File: src/rtl/parallel_mem_read_streamer.sv
// Read-side sequencer for a bank of z simple dual-port memories with a registered read port B.
// A start command sweeps a contiguous, wrapping address range. Each cycle the same address goes
// to all z lanes, and the returned z-wide words leave as a valid/ready stream through a 4-entry
// FIFO. Issue is throttled so that words already in the FIFO plus reads still in flight never
// exceed the FIFO capacity. A downstream stall therefore cannot drop or repeat a read.
//
// Ports:
//   clk, reset          clock (rising edge), asynchronous active-low reset
//   start               command strobe, accepted only while idle
//   base_addr, count    first address and number of words, sampled with start
//   busy, done          command in progress / one-cycle completion pulse
//   mem_addressB        registered read address, one per lane (all lanes equal)
//   mem_data_outB       lane read data, valid the cycle after the address edge
//   out_data, out_valid, out_ready   output stream (payload is the FIFO head)
module parallel_mem_read_streamer #(
  parameter int unsigned z     = 2,
  parameter int unsigned depth = 16,
  parameter int unsigned width = 12,
  localparam int unsigned addrsize = (depth == 1) ? 1 : $clog2(depth)
) (
  input  logic                clk,
  input  logic                reset,
  input  logic                start,
  input  logic [addrsize-1:0] base_addr,
  input  logic [addrsize:0]   count,
  output logic                busy,
  output logic                done,
  output logic [addrsize-1:0] mem_addressB [z],
  input  logic [width-1:0]    mem_data_outB [z],
  output logic [width-1:0]    out_data [z],
  output logic                out_valid,
  input  logic                out_ready
);

  localparam logic [addrsize-1:0] AddrOne  = 1;
  localparam logic [addrsize-1:0] AddrLast = addrsize'(depth - 1);
  localparam logic [addrsize:0]   CntOne   = 1;

  typedef enum logic [1:0] {StIdle, StRun, StDrain} state_e;

  state_e              state_q, state_d;
  logic [addrsize-1:0] addr_q, addr_d;             // next address to issue
  logic [addrsize-1:0] issue_addr_q, issue_addr_d; // drives mem_addressB
  logic [addrsize:0]   remain_q, remain_d;         // reads still to issue
  logic                done_q, done_d;

  // iss1_q: address registered this cycle; iss2_q: its data is on mem_data_outB now.
  logic                iss1_q, iss2_q;
  logic                issue;

  logic [width-1:0]    fifo_mem_q [4][z];
  logic [1:0]          wr_ptr_q, rd_ptr_q;
  logic [2:0]          fifo_cnt_q;
  logic                push, pop;
  logic [3:0]          occ;
  logic                issue_ok;

  assign push      = iss2_q;
  assign out_valid = (fifo_cnt_q != 3'd0);
  assign pop       = out_valid & out_ready;
  assign busy      = (state_q != StIdle);
  assign done      = done_q;

  // Slots committed after this edge, excluding a new issue. A pop frees a slot this same edge.
  assign occ      = {1'b0, fifo_cnt_q} + {3'b0, iss1_q} + {3'b0, iss2_q} - {3'b0, pop};
  assign issue_ok = (occ < 4'd4);

  always_comb begin
    for (int j = 0; j < int'(z); j++) begin
      mem_addressB[j] = issue_addr_q;
      out_data[j]     = fifo_mem_q[rd_ptr_q][j];
    end
  end

  always_comb begin
    state_d      = state_q;
    addr_d       = addr_q;
    issue_addr_d = issue_addr_q;
    remain_d     = remain_q;
    done_d       = 1'b0;
    issue        = 1'b0;
    case (state_q)
      StIdle: begin
        if (start) begin
          if (count != '0) begin
            addr_d   = base_addr;
            remain_d = count;
            state_d  = StRun;
          end else begin
            done_d = 1'b1;
          end
        end
      end
      StRun: begin
        if (issue_ok) begin
          issue        = 1'b1;
          issue_addr_d = addr_q;
          addr_d       = (addr_q == AddrLast) ? '0 : addr_q + AddrOne;
          remain_d     = remain_q - CntOne;
          if (remain_q == CntOne) state_d = StDrain;
        end
      end
      StDrain: begin
        // Finish on the edge that empties the FIFO with nothing left in flight.
        if (!iss1_q && !iss2_q &&
            ((fifo_cnt_q == 3'd0) || ((fifo_cnt_q == 3'd1) && pop))) begin
          state_d = StIdle;
          done_d  = 1'b1;
        end
      end
      default: state_d = StIdle;
    endcase
  end

  always_ff @(posedge clk or negedge reset) begin
    if (!reset) begin
      state_q      <= StIdle;
      addr_q       <= '0;
      issue_addr_q <= '0;
      remain_q     <= '0;
      done_q       <= 1'b0;
      iss1_q       <= 1'b0;
      iss2_q       <= 1'b0;
    end else begin
      state_q      <= state_d;
      addr_q       <= addr_d;
      issue_addr_q <= issue_addr_d;
      remain_q     <= remain_d;
      done_q       <= done_d;
      iss1_q       <= issue;
      iss2_q       <= iss1_q;
    end
  end

  always_ff @(posedge clk or negedge reset) begin
    if (!reset) begin
      wr_ptr_q   <= '0;
      rd_ptr_q   <= '0;
      fifo_cnt_q <= '0;
      for (int i = 0; i < 4; i++) begin
        for (int j = 0; j < int'(z); j++) begin
          fifo_mem_q[i][j] <= '0;
        end
      end
    end else begin
      if (push) begin
        for (int j = 0; j < int'(z); j++) begin
          fifo_mem_q[wr_ptr_q][j] <= mem_data_outB[j];
        end
        wr_ptr_q <= wr_ptr_q + 2'd1;
      end
      if (pop) rd_ptr_q <= rd_ptr_q + 2'd1;
      case ({push, pop})
        2'b10:   fifo_cnt_q <= fifo_cnt_q + 3'd1;
        2'b01:   fifo_cnt_q <= fifo_cnt_q - 3'd1;
        default: fifo_cnt_q <= fifo_cnt_q;
      endcase
    end
  end

endmodule

File: config.mk
export PLATFORM = ihp-sg13g2
export DESIGN_NAME = parallel_mem_read_streamer
export DESIGN_NICKNAME = d
export VERILOG_FILES = /design/src/rtl/parallel_mem_read_streamer.sv
export SDC_FILE = /design/constraint.sdc
export NUM_CORES = 1
export LEC_CHECK = 0
export BUFFER_PORTS_ARGS = -buffer_cell sg13g2_buf_2
export CAP_MARGIN = 10
export CORE_MARGIN = 18
export CORE_UTILIZATION = 63
export CTS_BUF_LIST = sg13g2_buf_8
export CTS_CLUSTER_SIZE = 5
export DETAILED_ROUTE_END_ITERATION = 6
export GPL_TIMING_DRIVEN = 0
export HOLD_SLACK_MARGIN = 0.1
export PLACE_DENSITY = 0.89
export SETUP_SLACK_MARGIN = 0.3
export SYNTH_ARGS = -nofsm -noshare
export SYNTH_HDL_FRONTEND = slang
export SYNTH_SLANG_ARGS = --single-unit
export TNS_END_PERCENT = 10
File: constraint.sdc
create_clock -name clk -period 2.9 [get_ports clk]
set_clock_uncertainty 0.05 [all_clocks]
set_input_delay 0.58 -clock clk [delete_from_list [all_inputs] [get_ports clk]]
set_output_delay 0.58 -clock clk [all_outputs]
set_load 0.02 [all_outputs]
File: ihp-sg13g2_excerpts/config.mk
# From ihp-sg13g2/config.mk (excerpt)
# A value set with ?= is a default, which the design's own settings replace.
export DONT_USE_CELLS += \
sg13g2_lgcp_1 \
sg13g2_sighold \
sg13g2_slgcp_1 \
sg13g2_dfrbp_2
export IO_PLACER_V ?= Metal2
export IO_PLACER_H ?= Metal3
export CORE_MARGIN ?= 17.5
export PLACE_DENSITY ?= 0.65
export MIN_ROUTING_LAYER    ?= Metal2
export MAX_ROUTING_LAYER    ?= Metal5
File: ihp-sg13g2_excerpts/tech.lef
# From ihp-sg13g2/lef/sg13g2_tech.lef (excerpt)
LAYER Metal2
  TYPE ROUTING ;
  DIRECTION VERTICAL ;
  PITCH 0.48 ;
  WIDTH 0.20 ;
END Metal2
LAYER Metal3
  TYPE ROUTING ;
  DIRECTION HORIZONTAL ;
  PITCH 0.42 ;
  WIDTH 0.20 ;
END Metal3
LAYER Metal4
  TYPE ROUTING ;
  DIRECTION VERTICAL ;
  PITCH 0.48 ;
  WIDTH 0.20 ;
END Metal4
LAYER Metal5
  TYPE ROUTING ;
  DIRECTION HORIZONTAL ;
  PITCH 0.42 ;
  WIDTH 0.20 ;
END Metal5
# From ihp-sg13g2/lef/sg13g2_stdcell.lef (excerpt)
SITE CoreSite
  CLASS CORE ;
  SIZE 0.48 BY 3.78 ;
END CoreSite
File: ihp-sg13g2_excerpts/setRC.tcl
# From ihp-sg13g2/setRC.tcl (excerpt)
# kohm/um and pF/um, for estimates until the routed wires are extracted.
set_layer_rc -layer Metal2 -resistance 2.53519E-03 -capacitance 1.69121E-04
set_layer_rc -layer Metal3 -resistance 1.54329E-03 -capacitance 1.82832E-04
set_layer_rc -layer Metal4 -resistance 6.31424E-04 -capacitance 1.66454E-04
set_layer_rc -layer Metal5 -resistance 6.84051E-04 -capacitance 8.57431E-05
set_wire_rc -signal -resistance 2.07259E-03 -capacitance 1.73072E-04
set_wire_rc -clock -resistance 2.48603E-03 -capacitance 1.44812E-04
File: ihp-sg13g2_excerpts/cells.lib
/* Parts of the Liberty data used for synthesis and timing (excerpt, values as in the source).
   Cells: for some kinds of gate, the type with the most total area after synthesis of run 1. It
   also covers part of the worst setup path after synthesis of run 1. Delay tables are given for
   some arcs of that path. Other cells, attributes and tables are omitted. */
/* ihp-sg13g2/lib/sg13g2_stdcell_typ_1p20V_25C.lib */
library (sg13g2_stdcell_typ_1p20V_25C) {
  delay_model : table_lookup;
  capacitive_load_unit (1,pf);
  leakage_power_unit : "1pW";
  time_unit : "1ns";
  voltage_unit : "1V";
  nom_temperature : 25;
  nom_voltage : 1.2;
  operating_conditions (sg13g2_stdcell_typ_1p20V_25C) {
    process : 1;
    temperature : 25;
    voltage : 1.2;
  }
  lu_table_template (TIMING_DELAY_7x7ds1) {
    variable_1 : input_net_transition;
    variable_2 : total_output_net_capacitance;
  }
  cell (sg13g2_buf_2) {
    area : 9.072;
    pin (X) {
      direction : "output";
      function : "A";
      timing () {
        related_pin : "A";
        timing_sense : positive_unate;
        timing_type : combinational;
        cell_rise (TIMING_DELAY_7x7ds1) {
          index_1 ("0.0186, 0.0966, 0.174, 0.3294, 0.6408, 1.263, 2.5074");
          index_2 ("0.001, 0.0468, 0.078, 0.1296, 0.216, 0.36, 0.6");
          values ( \
            "0.0560683, 0.126202, 0.169967, 0.241918, 0.362315, 0.562233, 0.895548", \
            "0.0935084, 0.164723, 0.20844, 0.280341, 0.400506, 0.601202, 0.934418", \
            "0.117733, 0.190429, 0.234213, 0.306203, 0.42641, 0.626761, 0.960431", \
            "0.152792, 0.229717, 0.272788, 0.344359, 0.46425, 0.664215, 0.997503", \
            "0.200937, 0.287749, 0.330368, 0.401223, 0.520785, 0.719891, 1.05289", \
            "0.26609, 0.368462, 0.411913, 0.48229, 0.601108, 0.800279, 1.13212", \
            "0.354724, 0.48041, 0.528316, 0.600564, 0.719995, 0.917843, 1.24889" \
          );
        }
      }
    }
    pin (A) {
      direction : "input";
      capacitance : 0.00261926;
    }
  }
  cell (sg13g2_dfrbpq_1) {
    area : 48.9888;
    cell_leakage_power : 510.516;
    pin (Q) {
      direction : "output";
      function : "IQ";
      timing () {
        related_pin : "CLK";
        timing_sense : non_unate;
        timing_type : rising_edge;
        cell_rise (TIMING_DELAY_7x7ds1) {
          index_1 ("0.0186, 0.0966, 0.174, 0.3294, 0.6408, 1.263, 2.5074");
          index_2 ("0.001, 0.0234, 0.039, 0.0648, 0.108, 0.18, 0.3");
          values ( \
            "0.156312, 0.221556, 0.264872, 0.336742, 0.456284, 0.655461, 0.98727", \
            "0.193883, 0.259702, 0.303134, 0.374646, 0.494267, 0.693571, 1.02603", \
            "0.219552, 0.28525, 0.328671, 0.400172, 0.519756, 0.718981, 1.05283", \
            "0.258003, 0.323679, 0.367198, 0.438686, 0.558207, 0.75734, 1.0894", \
            "0.313349, 0.378983, 0.422406, 0.494019, 0.613563, 0.812697, 1.14462", \
            "0.389671, 0.455303, 0.498808, 0.570266, 0.689911, 0.889149, 1.22102", \
            "0.492522, 0.55849, 0.601935, 0.673454, 0.793027, 0.992345, 1.32417" \
          );
        }
      }
    }
    pin (CLK) {
      direction : "input";
      capacitance : 0.00276968;
    }
    pin (D) {
      direction : "input";
      capacitance : 0.00141962;
    }
    pin (RESET_B) {
      direction : "input";
      capacitance : 0.00508666;
    }
    ff (IQ,IQN) {
      clear : "RESET_B'";
      clocked_on : "CLK";
      next_state : "D";
    }
  }
  cell (sg13g2_mux2_1) {
    area : 18.144;
    cell_leakage_power : 246.339;
    pin (X) {
      direction : "output";
      function : "(!S*A0)+(S*A1)";
    }
    pin (A0) {
      direction : "input";
      capacitance : 0.00278055;
    }
    pin (A1) {
      direction : "input";
      capacitance : 0.00288461;
    }
    pin (S) {
      direction : "input";
      capacitance : 0.00505031;
    }
  }
  cell (sg13g2_nand3_1) {
    area : 9.072;
    cell_leakage_power : 87.1848;
    pin (Y) {
      direction : "output";
      function : "!(A*B*C)";
    }
    pin (A) {
      direction : "input";
      capacitance : 0.00287977;
    }
    pin (B) {
      direction : "input";
      capacitance : 0.00300949;
    }
    pin (C) {
      direction : "input";
      capacitance : 0.00297917;
    }
  }
}
=== Cells and area after synthesis of run 1, for the excerpt's cell types ===
{| class="wikitable"
|+ Cells by type
! cell type !! number !! total area (sq um)
|-
| dfrbpq_1 || 121 || 5927.6
|-
| mux2_1 || 101 || 1832.5
|-
| nand3_1 || 14 || 127.0
|-
| buf_2 || 12 || 108.9
|-
| types not in the excerpt (28) || 145 || 2140.8
|-
| all cells || 393 || 10136.9
|}

=== Cell delays on the worst setup path before layout of run 1 ===
No wires, ideal clock.

* Path type: flip-flop to output port
* Clock arrival at the launching flip-flop: 0.0000 ns

{| class="wikitable"
|+ Arcs
! cell type !! timing arc !! transitions !! input slew (ns) !! load capacitance (pF) !! cell delay (ns)
|-
| dfrbpq_1 || CLK to Q || rise to rise || 0.0000 || 0.0027 || 0.1522
|-
| buf_2 || A to X || rise to rise || 0.0235 || 0.0643 || 0.1532
|-
| buf_2 || A to X || rise to rise || 0.1395 || 0.0983 || 0.2510
|-
| mux4_1 || S0 to X || rise to fall || 0.2085 || 0.0200 || 0.3364
|}

* Data arrival time: 0.8928 ns
* Data required time: 2.2700 ns
* Setup slack: 1.3772 ns

==> results of run 1 <==
-- metal layers --
layer	global-route usage [%]	vias up
Metal5	0	-
Metal2	25.8	1770
Metal3	13.7	97
Metal4	0	2
Metal1	-	1864
-- layout by cell type (no fill, tap or decap), types with 2 or more instances in the layout --
| cell | instances |
|---|---|
| dfrbpq_1 | 121 |
| mux2_1 | 101 |
| buf_2 | 82 |
| buf_8 | 50 |
| buf_1 | 47 |
| mux4_1 | 24 |
| inv_1 | 15 |
| nor2_1 | 14 |
| nand3_1 | 14 |
| o21ai_1 | 12 |
| nand2_1 | 9 |
| a21o_1 | 8 |
| a21oi_1 | 7 |
| and2_1 | 6 |
| a221oi_1 | 5 |
| a22oi_1 | 5 |
| nand2b_1 | 4 |
| xnor2_1 | 4 |
| buf_4 | 3 |
| nor2_2 | 3 |
| nor3_1 | 3 |
| buf_16 | 2 |
| nor4_1 | 2 |
| nand3b_1 | 2 |
| xor2_1 | 2 |
-- area by class of cell --
class	instances	area, µm²	share of cell area (%)
clock buffers	49	1160	9.47
multi-input cells	230	3780	31.0
repair buffers	103	875	7.17
inverters	10	61.7	0.505
plain buffers	32	368	3.02
clock inverters	7	38.1	0.312
flip-flops and latches	121	5930	48.6
-- cell families (layout without fill, tap and decap cells) --
logic type	count (synthesis)	count (layout)	synth area share, %
AO/OA/AOI/OAI	37	37	3.95
multiplexers	125	125	27.1
AND/OR/NAND/NOR	62	62	5.37
XOR/XNOR	6	6	0.859
flip-flops	121	121	58.5
buffers and inverters	42	201	4.24
-- worst paths after layout --
kind                        startpoint              to  slack [ns]  depth (start not counted)
setup / recovery           rd_ptr_q[0]     out_data[6]        0.59                          5
hold / removal                  iss1_q          iss2_q        0.20                          0
setup reg to reg                iss2_q       addr_q[2]        1.21                         10
hold reg to reg                 iss1_q          iss2_q        0.20                          0
max in group asynchronous        reset  fifo_mem_q[55]        1.33                          5
min in group asynchronous        reset     remain_q[4]        0.58                          2
-- sequential cells by signal (all words and copies together), names as in the netlist --
name and flops:
addr_q 4, remain_q 5, wr_ptr_q 2, iss1_q 1, iss2_q 1, fifo_cnt_q 3
state_q 2, fifo_mem_q 96, done 1, issue_addr_q 4, rd_ptr_q 2
-- power by group --
part	internal (W)	total (W)	switching, W
Combinational	0.00153	0.00271	0.00119
Sequential	0.00343	0.00375	0.000317
Clock	0.00124	0.00181	0.000573
-- through the flow --
step	cell area [µm²]	total power (W)	utilization (%)	hold WS, ns	setup WS (ns)
6_report	12200	0.00828	77.5	0.201	0.589
5_1_grt	12200	0.00864	77.5	0.216	0.493
4_1_cts	12200	0.00831	77.5	0.200	0.576
3_5_place_dp	11000	0.00647	69.9	0.190	0.929
3_3_place_gp	10800	0.00630	68.4	0.184	0.608
2_1_floorplan	10100	0.00564	-	0.172	1.38
==> results by stage, run 1 <==
Drt:
- Summed over all nets, wire length on Metal3 after detailed routing comes to 7430 µm.
- The number of search-and-repair iterations in the first detailed-routing pass is 4.
- The count of routing violations after the opening detailed-route iteration is 200.
- For this run, design rule violations remaining after detail routing come to 0.
- The overall routed net length is 18100 µm.
- The vias after detailed routing is 3733.
- After detailed routing, no signal wire sits above Metal5.
- After detailed routing, the wire length on Metal2 is 10100 µm.
- The sum of Metal4 wire segment lengths after detailed routing is 524 µm.
- Dividing the detail-routed wire length by the instance count gives 32.8 µm.
- The count of nets left with antenna violations once routing finished came out at 0.
- The mean number of vias per cell is 6.76.

Finish:
- From synthesis to final layout, the design area changed by 20.4%.
- After filler insertion, the fill cell instance count of the layout stands at 554.
- The net count of the finished layout is 584.
- The share of final-layout standard cells stronger than drive strength 1 is 25.9%.
- The number of inserted diodes is 0.
- Once layout is complete, the cells apart from fillers number 552.

CTS:
- The number of hold buffers added after CTS was 0.
- The clock passes through at most 3 buffers.
- After clock tree synthesis, the repair step resized 0 gates.
- The CTS tree is done.
- In this run the post-CTS setup repair buffer count came out at 0.
- The number of buffers inserted during clock tree synthesis is 49.
- The clock edge transition at the registers on the reported setup and hold paths is 0.02 ns.
- The clock reaches the later pin of the worst-skew pair after 0.29 ns.
- The number of clock sinks is 121.
- The H-tree was split into 5 levels.
- The root buffer cell chosen for the clock tree is buf_8.

Yosys:
- After synthesis, the netlist uses 32 different library cells.
- The synthesized netlist occupies a cell area of 10100 µm².
- The flop and latch count out of synthesis is 121.
- In the post-synthesis netlist, the biggest area contributors are dfrbpq_1, mux2_1, mux4_1.
- The number of instances in the synthesized netlist is 393.
- The count of warnings emitted by yosys is 1.
- The most used flip-flop cell after synthesis is dfrbpq_1.
- The most frequent cell after synthesis is dfrbpq_1.
- By count the netlist is led by dfrbpq_1, mux2_1, mux4_1.
- The proportion of synthesized chip area in sequential cells is 58.5%.
- The most area-hungry cell type in the Yosys netlist is dfrbpq_1.
- The share of synthesized area in the top cell type comes to 58.5%.
- Each instance of the synthesized netlist takes up on average 25.8 µm².
- Synthesis produced a netlist with a net count of 430.

Placed design:
- The congestion estimate from routability-driven global placement came to 0.487.
- Including well taps, the total number of placed cells is 496.
- The count of buffers from port buffering is 70.
- The sum of net half-perimeters after detailed placement is 12900 µm.

Setup path:
- Traced cell by cell, the critical path runs through buf_2 > buf_2 > buf_1 > mux4_1 > buf_2.
- STA classifies the critical path endpoint as an output port.
- Data arrives at the worst endpoint at 1.68 ns.
- Of all nets on the critical path, the largest fanout is 8.
- The standard cell with the maximum stage delay on the critical path is buf_1.
- STA puts the critical path data required time at 2.27 ns.
- The type of the worst setup path is reg2out.
- In this design, the stage delay of the slowest critical-path cell is 0.38 ns.
- The most frequent cell on the critical path is buf_2.
- Together, buffers and inverters on the worst path number 4.
- Among cell families on the critical path, the largest total delay comes from buffers and inverters.
- The worst setup path is launched from a flop.

STA:
- Static timing analysis puts the maximum clock frequency at 433 MHz.
- The max-fanout violation count is 1.
- In the finished design, the share of the clock period the worst path needs comes to 79.7%.
- The final critical delay including setup and external delays is 2.31 ns.
- The actual slew at the worst max-slew pin is 0.443 ns.
- The number of hold-slack violations in the final timing report was 0.
- Headroom to the max-slew limit came out at 82.3%.
- Setup repair after global routing left no endpoint under its margin.
- The final setup violation count is 0.
- The count of pins over their slew limit was 0.
- The setup total negative slack is 0 ns.

GRT:
- The initial antenna violation count came to 0.
- The via count of the first global-routing pass is 3990.
- The pin count of the biggest net entering global routing is 17.
- The overall overflow remaining after global route is 0.
- The first global-routing pass estimated 28500 µm of wire.
- The combined global-route utilization of all metal layers is 9.52%.

Floorplan:
- The initialized floorplan defines 33 standard-cell rows.
- The initial utilization of the core area, before any placement, comes to 64.4%.
- The total number of tap cells is 0.
- The die covers 26500 µm².
- The region available for standard cell placement spans 15700 µm².
- From left edge to right edge, the die measures 163 µm.
- From bottom edge to top edge, the die measures 163 µm.
- The I/O pin count is 72.

Power:
- The maximum ir drop on the vdd rail is 0.0101 V.
- The leakage power is 336 nW.
- The power per unit of standard cell area is 678 nW/µm².

Flow run:
- The max-cap check violation count is 0.

Status:
- The final reports fail on max-fanout violations.
- The flow ran to the end, but the final reports show violations.

Min path:
- The worst hold path class is reg2reg.
Note: power is estimated with default switching activity, not from simulation.
==> inputs of run 2 (changes only) <==
--- a/config.mk
+++ b/config.mk
@@ -8,13 +8,13 @@
 export BUFFER_PORTS_ARGS = -buffer_cell sg13g2_buf_2
 export CAP_MARGIN = 10
 export CORE_MARGIN = 18
-export CORE_UTILIZATION = 63
+export CORE_UTILIZATION = 53
 export CTS_BUF_LIST = sg13g2_buf_8
 export CTS_CLUSTER_SIZE = 5
 export DETAILED_ROUTE_END_ITERATION = 6
 export GPL_TIMING_DRIVEN = 0
 export HOLD_SLACK_MARGIN = 0.1
-export PLACE_DENSITY = 0.89
+export PLACE_DENSITY = 0.79
 export SETUP_SLACK_MARGIN = 0.3
 export SYNTH_ARGS = -nofsm -noshare
 export SYNTH_HDL_FRONTEND = slang
==> constraint.sdc (replaced) <==
create_clock -name clk -period 2 [get_ports clk]
set_clock_uncertainty 0.05 [all_clocks]
set_input_delay 0.4 -clock clk [delete_from_list [all_inputs] [get_ports clk]]
set_output_delay 0.4 -clock clk [all_outputs]
set_load 0.02 [all_outputs]
==> run 2 against run 1 <==
Largest cell class unchanged. Clock power increased by 46%. Highest routed layer is now Metal4. The flow still finishes with violations (max-fanout violations). Critical endpoint is now out_data[19]. Setup slack lost 0.25 ns. Worst hold slack got worse by 0.016 ns.
==> results by stage, run 2 (synthesized netlist as in run 1, its figures left out) <==
Power:
- The switching power of the nets is 0.00298 W.
- The internal power contribution is 0.00904 W.
- The maximum ir drop on the vdd rail is 0.0103 V.
- Per report_power, the sequential group accounts for 45.1% of the total.
- In this run the power density over the cells is 978 nW/µm².
- For this design the static power due to leakage is 510 nW.
- The clock network accounts for 22.0% of the total power.
- The combinational cell fraction of total power is 32.9%.
- The switching part of the total is 24.8%.
- The completed layout was analyzed and its total power is 0.0120 W.

CTS:
- Clock tree synthesis found a total of 121 sinks.
- The H-tree generated during clock tree synthesis spans 5 levels.
- The tree is rooted in a buf_8.
- Counting the buffers created by CTS gives 49.
- The post-cts sizing count is 12.
- For this design, the CTS-stage hold fixing added 0 buffers.
- The post-CTS setup repair buffer count is 0.
- The clock edge transition at the registers on the reported setup and hold paths is 0.02 ns.
- TritonCTS built the clock tree.
- The maximum number of buffers from clock root to sink is 3.
- The clock insertion delay at the later pin of the skew report is 0.29 ns.

Placed design:
- The count of buffers from port buffering is 70.
- The number of instances in the placed design is 498.
- The weighted congestion reported at the end of routability-driven placement is 0.503.
- Detailed placement finished with a half-perimeter wire length of 12800 µm.
- The worst setup slack after placement is 0.196 ns.
- In this run the cell area measured after placement is 11000 µm².

STA:
- After layout, the worst path uses 82.9% of the clock period.
- Across all setup checks in the final design, the least slack found is 0.342 ns.
- The count of pins over their slew limit is 0.
- The worst-case headroom to the max-slew limit is 88.7%.
- The max-fanout violation count came to 1.
- At the pin with the least slew margin, the transition time is 0.284 ns.
- The setup total negative slack is 0 ns.
- Setup violations remaining at the end of the flow were counted as 0.
- Setup repair after global routing could not meet its margin everywhere.
- The number of hold-slack violations in the final timing report was 0.
- The maximum clock frequency is 603 MHz.
- The clock period could shrink to 1.66 ns.

Drt:
- The mean number of vias per cell is 6.55.
- The detail route stage leaves a number of antenna-violating nets equal to 0.
- Across all layers, the routed design uses 3631 vias.
- After the first detailed-routing iteration, the DRC count stood at 183.
- The total DRC errors in the routed layout is 0.
- Dividing the detail-routed wire length by the instance count gives 32.1 µm.
- The pre-antenna-repair detailed-routing pass consisted of 5 iterations.
- The overall routed net length is 17800 µm.

Finish:
- The share of final-layout standard cells stronger than drive strength 1 is 27.1%.
- The number of antenna diodes in the final layout is 0.
- Leaving out fill and tap cells, the most frequent cell in the layout is dfrbpq_1.
- The flip-flop count of the largest register, all copies and words added is 96.
- The fill cell instance count of the final layout is 837.
- Once layout is done, the placed cells without fillers occupy 12300 µm².
- The area added between synthesis and finish is 21.3%.
- The library cells used most frequently in the layout, excluding fill and tap cells, are dfrbpq_1, mux2_1, buf_2.
- After the last flow step, the layout net total stands at 586.
- The register name with the most flops is fifo_mem_q.
- The finished layout holds 554 standard cells, fillers aside.
- The largest registers in the layout are fifo_mem_q x96, remain_q x5.

GRT:
- In the global route stage, overall resource usage came out at 8.04%.
- The via count of the first global-routing pass came to 4011.
- The initial antenna violation count is 0.
- Entering global routing, the biggest net connects 17 pins.
- The first global-routing pass estimated 28000 µm of wire.
- The overall overflow remaining after global route is 0.

Floorplan:
- The initial utilization of the core area, before any placement, comes to 54.1%.
- The floorplan has 36 rows.
- For this floorplan the total number of well-tap instances is 0.
- The die height is 174 µm.
- The core box area is 18700 µm².
- The area of the die is 30400 µm².
- Pin placement for this block handled 72 I/O pins.
- From left edge to right edge, the die measures 174 µm.

Setup path:
- The worst setup path is of the reg2out kind.
- At the worst endpoint, the required time is 1.55 ns.
- In this run the critical register-to-register path is launched from iss2_q.
- Of all nets on the critical path, the largest fanout is 8.
- In this run the worst setup path begins at rd_ptr_q[1].
- The endpoint type of the worst setup path is an output port.
- STA classifies the critical path startpoint as a flop.
- Data arrives at the worst endpoint at 1.21 ns.

Min path:
- The worst hold path begins at iss1_q.
- The worst hold path class is reg2reg.

Flow run:
- The max-cap check violation count is 0.

Status:
- The checks that failed: max-fanout violations.
- The flow ran to the end, but the final reports show violations.
-- run 2: cell types whose count changed in the layout (fill, tap and decap cells not counted) --
cell / change
buf_8: +3
buf_4: +3
buf_2: +1
buf_1: -5
-- run 2: layout make-up --
type	count	area [µm²]	share of cell area (%)
plain buffers	32	392	3.19
inverters	10	61.7	0.502
multi-input cells	230	3780	30.7
flip-flops and latches	121	5930	48.2
repair buffers	105	938	7.63
clock buffers	49	1160	9.40
clock inverters	7	38.1	0.310
-- run 2: worst max-delay path, cell delays in order (launching register included) --
cell	delay, ns
dfrbpq_1	0.16
buf_2	0.14
buf_1	0.16
buf_4	0.18
mux4_1	0.16
buf_2	0.11
-- run 2: path summary, 6_finish.rpt --
path                             endpoint  slack, ns  depth (start not counted)
max in group asynchronous  fifo_mem_q[18]       0.66                          5
min                                iss2_q       0.18                          0
min reg2reg                        iss2_q       0.18                          0
min in group asynchronous  fifo_mem_q[69]       0.59                          3
max reg2reg                fifo_mem_q[76]       0.41                          8
max                          out_data[19]       0.34                          5
-- run 2: stage by stage --
step	hold slack, ns	utilization [%]
final	0.185	65.6
after global routing	0.194	65.6
after CTS	0.185	65.5
after detailed placement	0.179	58.8
after global placement	0.183	57.5
after floorplan	0.172	-
-- run 2: power groups by stage --
stage / clock network [W] / logic (W) / registers (W)
4_1_cts: 0.00266 / 0.00399 / 0.00542
2_1_floorplan: 0 / 0.00287 / 0.00531
6_report: 0.00264 / 0.00396 / 0.00542
5_1_grt: 0.00280 / 0.00426 / 0.00551
3_3_place_gp: 0 / 0.00376 / 0.00540
3_5_place_dp: 0 / 0.00392 / 0.00544
-- run 2: layer usage --
layer | wire length (µm) | track usage (%)
Metal3 | 7630 | 12.2
Metal2 | 9830 | 20.7
Metal5 | 0 | 0
Metal4 | 300 | 0.268
